$ cat config.mk
export PLATFORM = ihp-sg13g2
export DESIGN_NAME = lenet_result_reader
export DESIGN_NICKNAME = d
export VERILOG_FILES = /design/src/rtl/lenet_pkg.sv /design/src/rtl/lenet_argmax_lane4.sv /design/src/rtl/lenet_result_reader.sv
export SDC_FILE = /design/constraint.sdc
export NUM_CORES = 1
export LEC_CHECK = 0
export BUFFER_PORTS_ARGS = -buffer_cell sg13g2_buf_2
export CAP_MARGIN = 10
export CELL_PAD_IN_SITES_DETAIL_PLACEMENT = 0
export CELL_PAD_IN_SITES_GLOBAL_PLACEMENT = 1
export CORE_MARGIN = 25
export CORE_UTILIZATION = 40
export DETAILED_ROUTE_END_ITERATION = 12
export PLACE_DENSITY = 0.76
export SKIP_LAST_GASP = 1
export SYNTH_ARGS = -nofsm -noshare
export SYNTH_HDL_FRONTEND = slang
export SYNTH_SLANG_ARGS = --single-unit
export TNS_END_PERCENT = 30
$ cat constraint.sdc
create_clock -name clk -period 10.47 [get_ports clk]
set_input_delay 2.094 -clock clk [delete_from_list [all_inputs] [get_ports clk]]
set_output_delay 2.094 -clock clk [all_outputs]
set_load 0.01 [all_outputs]
$ cat src/rtl/lenet_pkg.sv
// Shared definitions for the LeNet result reader.
//   - FSM state encoding (IDLE/READ/LAST/HOLD)
//   - Class count, SRAM_f geometry and number of words to read (NWORD)
//   - Lane extraction: lane k of a word occupies bits [31-8k -: 8]
package lenet_pkg;

  localparam int CLASS_NUM  = 10;
  localparam int DATA_WIDTH = 8;
  localparam int LANES      = 4;   // scores per SRAM_f word
  localparam int ADDR_WIDTH = 2;
  localparam int CLASS_W    = 4;
  localparam int WORD_WIDTH = LANES * DATA_WIDTH;
  localparam int NWORD      = (CLASS_NUM + LANES - 1) / LANES;

  typedef enum logic [1:0] {
    IDLE = 2'd0,
    READ = 2'd1,
    LAST = 2'd2,
    HOLD = 2'd3
  } state_e;

  // MSB position of lane k; lane 0 sits in the top byte.
  function automatic int lane_msb(input int k);
    return WORD_WIDTH - 1 - DATA_WIDTH * k;
  endfunction

  function automatic logic signed [DATA_WIDTH-1:0] get_lane(
    input logic [WORD_WIDTH-1:0] word,
    input int                    k
  );
    return word[lane_msb(k) -: DATA_WIDTH];
  endfunction

endpackage

$ cat src/rtl/lenet_argmax_lane4.sv
// Combinational 4-lane signed argmax update.
//   word     : one SRAM_f word holding four scores (lane 0 first)
//   base     : class index of lane 0
//   mask     : lane k participates only when mask[k] is set
//   cur_*    : running max / index going in
//   new_*    : running max / index after scanning this word
// With LENET_RESULT_TOP2_EN defined, the runner-up (max2/idx2/has2) is
// tracked as well: the displaced max drops to second place, otherwise a
// score strictly greater than the current second replaces it.
module lenet_argmax_lane4
  import lenet_pkg::*;
(
  input  logic        [WORD_WIDTH-1:0] word,
  input  logic        [CLASS_W-1:0]    base,
  input  logic        [LANES-1:0]      mask,
  input  logic signed [DATA_WIDTH-1:0] cur_max,
  input  logic        [CLASS_W-1:0]    cur_idx,
  output logic signed [DATA_WIDTH-1:0] new_max,
  output logic        [CLASS_W-1:0]    new_idx
`ifdef LENET_RESULT_TOP2_EN
  ,
  input  logic signed [DATA_WIDTH-1:0] cur_max2,
  input  logic        [CLASS_W-1:0]    cur_idx2,
  input  logic                         cur_has2,
  output logic signed [DATA_WIDTH-1:0] new_max2,
  output logic        [CLASS_W-1:0]    new_idx2,
  output logic                         new_has2
`endif
);

  logic signed [DATA_WIDTH-1:0] score;
  logic        [CLASS_W-1:0]    idx;

  // NOTE: every variable driven here gets a default first so no latch is inferred.
  always_comb begin
    new_max = cur_max;
    new_idx = cur_idx;
    score   = '0;
    idx     = '0;
`ifdef LENET_RESULT_TOP2_EN
    new_max2 = cur_max2;
    new_idx2 = cur_idx2;
    new_has2 = cur_has2;
`endif
    // Ascending lane order plus strict '>' keeps the lowest index on ties.
    for (int k = 0; k < LANES; k++) begin
      score = get_lane(word, k);
      idx   = base + CLASS_W'(k);
      if (mask[k]) begin
        if (score > new_max) begin
`ifdef LENET_RESULT_TOP2_EN
          new_max2 = new_max;
          new_idx2 = new_idx;
          new_has2 = 1'b1;
`endif
          new_max = score;
          new_idx = idx;
        end
`ifdef LENET_RESULT_TOP2_EN
        else if (!new_has2 || score > new_max2) begin
          new_max2 = score;
          new_idx2 = idx;
          new_has2 = 1'b1;
        end
`endif
      end
    end
  end

endmodule

$ cat src/rtl/lenet_result_reader.sv
// Reads the FC2 class scores back from SRAM_f after fc2_done and presents
// the signed argmax on a valid/ready handshake.
//   clk, srstn      : clock, asynchronous active-low reset
//   fc2_done        : one-cycle start pulse, honoured only in IDLE
//   sram_raddr_f    : SRAM_f read address (0 when not reading)
//   sram_rdata_f    : SRAM_f read data, one cycle after the address
//   busy            : cycle after start until result_valid rises
//   result_valid/ready, result_class, result_score : result handshake
// Optional macro LENET_RESULT_TOP2_EN adds result_class2/result_score2
// (runner-up), sharing the main handshake.
module lenet_result_reader
  import lenet_pkg::*;
(
  input  logic                         clk,
  input  logic                         srstn,
  input  logic                         fc2_done,
  output logic        [ADDR_WIDTH-1:0] sram_raddr_f,
  input  logic        [WORD_WIDTH-1:0] sram_rdata_f,
  output logic                         busy,
  output logic                         result_valid,
  input  logic                         result_ready,
  output logic        [CLASS_W-1:0]    result_class,
  output logic signed [DATA_WIDTH-1:0] result_score
`ifdef LENET_RESULT_TOP2_EN
  ,
  output logic        [CLASS_W-1:0]    result_class2,
  output logic signed [DATA_WIDTH-1:0] result_score2
`endif
);

  state_e                       state;
  logic                         rd_valid;   // address issue delayed one cycle
  logic        [ADDR_WIDTH-1:0] rd_addr;    // address of the word now on sram_rdata_f
  logic signed [DATA_WIDTH-1:0] run_max;
  logic        [CLASS_W-1:0]    run_idx;

  logic                         first;
  logic        [CLASS_W-1:0]    base;
  logic        [LANES-1:0]      mask;
  logic signed [DATA_WIDTH-1:0] in_max, upd_max;
  logic        [CLASS_W-1:0]    in_idx, upd_idx;

`ifdef LENET_RESULT_TOP2_EN
  logic signed [DATA_WIDTH-1:0] run_max2, upd_max2;
  logic        [CLASS_W-1:0]    run_idx2, upd_idx2;
  logic                         run_has2, in_has2, upd_has2;
`endif

  // Word 0 seeds the running max with score 0, so lane 0 is then masked
  // out and never competes against itself.
  always_comb begin
    first  = (rd_addr == '0);
    base   = CLASS_W'(int'(rd_addr) * LANES);
    in_max = first ? get_lane(sram_rdata_f, 0) : run_max;
    in_idx = first ? '0 : run_idx;
    mask   = '0;
    for (int k = 0; k < LANES; k++) begin
      mask[k] = (int'(base) + k < CLASS_NUM) && !(first && k == 0);
    end
`ifdef LENET_RESULT_TOP2_EN
    in_has2 = first ? 1'b0 : run_has2;
`endif
  end

  lenet_argmax_lane4 u_argmax (
    .word     (sram_rdata_f),
    .base     (base),
    .mask     (mask),
    .cur_max  (in_max),
    .cur_idx  (in_idx),
    .new_max  (upd_max),
    .new_idx  (upd_idx)
`ifdef LENET_RESULT_TOP2_EN
    ,
    .cur_max2 (run_max2),
    .cur_idx2 (run_idx2),
    .cur_has2 (in_has2),
    .new_max2 (upd_max2),
    .new_idx2 (upd_idx2),
    .new_has2 (upd_has2)
`endif
  );

  // NOTE: sequential state uses non-blocking assignments only.
  always_ff @(posedge clk or negedge srstn) begin
    if (!srstn) begin
      state        <= IDLE;
      sram_raddr_f <= '0;
      rd_valid     <= 1'b0;
      rd_addr      <= '0;
      busy         <= 1'b0;
      result_valid <= 1'b0;
      result_class <= '0;
      result_score <= '0;
      run_max      <= '0;
      run_idx      <= '0;
`ifdef LENET_RESULT_TOP2_EN
      run_max2      <= '0;
      run_idx2      <= '0;
      run_has2      <= 1'b0;
      result_class2 <= '0;
      result_score2 <= '0;
`endif
    end else begin
      rd_valid <= 1'b0;
      if (rd_valid) begin
        run_max <= upd_max;
        run_idx <= upd_idx;
`ifdef LENET_RESULT_TOP2_EN
        run_max2 <= upd_max2;
        run_idx2 <= upd_idx2;
        run_has2 <= upd_has2;
`endif
      end

      case (state)
        IDLE: begin
          if (fc2_done) begin
            state        <= READ;
            sram_raddr_f <= '0;
            busy         <= 1'b1;
          end
        end
        READ: begin
          rd_valid <= 1'b1;
          rd_addr  <= sram_raddr_f;
          if (sram_raddr_f == ADDR_WIDTH'(NWORD - 1)) begin
            state        <= LAST;
            sram_raddr_f <= '0;
          end else begin
            sram_raddr_f <= sram_raddr_f + 1'b1;
          end
        end
        LAST: begin
          // rd_valid is always set here: the final word is on the bus.
          state        <= HOLD;
          busy         <= 1'b0;
          result_valid <= 1'b1;
          result_class <= upd_idx;
          result_score <= upd_max;
`ifdef LENET_RESULT_TOP2_EN
          result_class2 <= upd_idx2;
          result_score2 <= upd_max2;
`endif
        end
        HOLD: begin
          if (result_ready) begin
            state        <= IDLE;
            result_valid <= 1'b0;
          end
        end
        default: state <= IDLE;
      endcase
    end
  end

endmodule

==> flow_summary.ini <==
[critical_path]
worstPathMaxFanout = 8
path_cells = buf_2 > nor2b_1 > a221oi_1 > a221oi_1 > o21ai_1 > buf_1 > mux2_2 > o21ai_1 > nand3_1 > a21o_1 > a221oi_1 > o21ai_1 > a21o_1 > a221oi_1 > buf_1 > buf_1 > o21ai_1 > a221oi_1 > a22oi_1 > a221oi_1 > buf_1 > nand2_2 > a221oi_1 > a21oi_1
endpoint_kind = register
cp.arrival_ns = 6.83
path_common_cell = a221oi_1
crit_type = input pin to register
critPathSlowestCell = a221oi_1
cp.required_ns = 10.56
critPathLaunchType = input pin
slowest_delay_ns = 0.46

[synth]
synth_comb_area_leader = simple AND/OR/NAND/NOR gates
netlist_area_mm2 = 0.00589
syn-num-nets = 500
yosysWarnings = 1
synth.area.mux_share = 0.0656
synth_xor_area_frac = 0.00246
synth-compound-area-share = 0.239
synthSimpleGateAreaFrac = 0.326
synth_cell_types = 33
syn_inst = 464
synth.avg_cell_area_um2 = 12.7
yosysSeqAreaShare = 0.274
ys_seq_elements = 33
synthFlopType = dfrbpq_1

[sta]
slew_violations = 0
min_period_ns = 6.74
drv_fanout = 0
hold_slack_ns = 0.283
tightestPinTransition_ns = 0.513
fmax_mhz = 148
skew_ns = 0.00461
finalSetupTns_ns = 0
setup_viol = 0
fin_crit_sh = 0.643
rsz0062_at_grt = false
hold_viol = 0
slew_headroom = 0.795

[drt]
post_drt_wl_per_cell_um = 27.5
wl_metal4_um = 288
first_pass_iters = 4
drt_iter0_drc = 180
dr_wl_metal3_um = 7280
drt-total-wl_um = 14400
drcViolationCount = 0
via_count = 3486
ant_nets = 0
wl_metal2_um = 6780
viasPerCell = 6.69

[global_routing]
grt_pass1_vias = 3604
track_usage = 0.0674
grt_overflow = 0
antenna_found_initial = 0
grt_pass1_wl_um = 22900
grt_max_degree = 9

[cts]
cts_resized = 0
clock-sinks = 33
cts_tree = built
postCtsHoldBufs = 0
clockBufferDepth = 2
htreeDepth = 3
cts_inserted_buffers = 9
clk_pin_slew_ns = 0.04
clkLatencyLatePin_ns = 0.22
postCtsSetupBuffers = 0
cts_root_buffer = buf_4

[final_layout]
fin_nets = 552
final_area_mm2 = 0.00631
fill_cells = 943
drive_gt1_frac = 0.131
multi_input_area_mm2 = 0.00373
syn_to_final_growth_pct = 7.05
final_util = 0.447
antennaDiodeCount = 0
final-seq-area_mm2 = 0.00162
fin_cells = 521

[die]
die_height_um = 171
core-area_mm2 = 0.0141
die_w_um = 171
dieArea_mm2 = 0.0294
row_count = 31
start_util = 0.417
io_pins = 52
tap_cells = 0

[outcome]
status = finished clean

[placed_design]
dp_cells = 505
post_dp_cell_area_mm2 = 0.00614
gp_congestion = 0.508
numPortBuffers = 51
dp_hpwl_um = 12000

[power_and_ir_drop]
p_leak_nw = 501
peakVddDrop_mv = 1.67
power.density_mw_per_mm2 = 154

[hold_path]
min_path_type = register to register

[job]
maxCapViolations = 0
[worst max-delay path: cells and delay by family]
kind,cells,cell delay (ns)
mux,1,0.24
compound gates,15,3.20
buf+inv,5,0.94
simple gates,3,0.35
[flip-flops by register name (all words and copies together) (netlist names)]
name          flops
busy              1
result_score      8
rd_valid          1
sram_raddr_f      2
run_max           8
result_class      4
result_valid      1
rd_addr           2
state             2
run_idx           4
[kinds of logic (layout without fill, tap and decap cells)]
logic type | after synthesis | count (layout)
muxes | 21 | 21
DFF | 33 | 33
AOI/OAI and AO/OA | 132 | 132
xor gates and xnor gates | 1 | 1
buffers and inverters | 63 | 120
and+or+nand+nor | 214 | 214
[cell type report]
type | instances | share of cell area
clock inverter | 7 | 0.00604
clock buffer | 9 | 0.0207
sequential | 33 | 0.256
inverter | 31 | 0.0267
multi-input combinational | 368 | 0.592
timing repair buffer | 73 | 0.0986
[per-layer routing]
metal	up-vias	global-route usage	share of wire
Metal1	1778	-	-
Metal2	1649	0.154	0.47
Metal3	59	0.119	0.51
Metal4	0	0	0.020
Metal5	-	0	0
[worst paths after layout]
check                                            start                     endpoint  slack (ns)  depth (start not counted)
max                                   sram_rdata_f[24]       run_max[2]$_DFFE_PN0P_        3.73                         24
max reg2reg                     rd_addr[1]$_DFFE_PN0P_       run_max[2]$_DFFE_PN0P_        5.38                         23
min in group asynchronous                        srstn  result_score[1]$_DFFE_PN0P_        2.11                          1
min reg2reg                result_score[2]$_DFFE_PN0P_  result_score[2]$_DFFE_PN0P_        0.28                          2
min                        result_score[2]$_DFFE_PN0P_  result_score[2]$_DFFE_PN0P_        0.28                          2
max in group asynchronous                        srstn  sram_raddr_f[1]$_DFFE_PN0P_        7.80                          3
[cell usage after synthesis, types with 13 or more instances]
cell	count	share of area
o21ai_1	53	0.082
nor2_1	49	0.060
nand2_1	41	0.050
dfrbpq_1	33	0.27
inv_1	31	0.029
a21oi_1	29	0.045
a221oi_1	26	0.064
nand2b_1	23	0.035
nor2b_1	20	0.031
mux2_1	18	0.055
buf_1	14	0.017
a21o_1	13	0.028
[through the flow]
stage,worst slack [ns],total power (W)
final,3.73,0.000971
after global routing,3.30,0.00105
after CTS,3.78,0.000967
after detailed placement,3.52,0.000899
after global placement,3.63,0.000896
after floorplan,5.18,0.000795
[cells in the final DEF (no fill, tap or decap), types with 4 or more instances in the layout]
cell type	instances
buf_2	51
nor2_1	49
a22oi_1	10
or3_1	4
mux2_1	18
and4_1	5
dfrbpq_1	33
buf_4	9
and2_1	12
a21oi_1	29
nand3b_1	8
nand4_1	10
buf_1	22
nand3_1	12
a21o_1	13
o21ai_1	53
a221oi_1	26
nor2b_1	20
or4_1	5
nand2_1	41
inv_1	38
or2_1	8
nand2b_1	23
nor3_1	9
[power breakdown]
part / total (W) / internal, W / switching (W)
combinational: 0.000622 / 0.000249 / 0.000373
clock: 0.0000648 / 0.0000334 / 0.0000310
sequential: 0.000284 / 0.000253 / 0.0000310
Power figures use the tool's default switching activity.
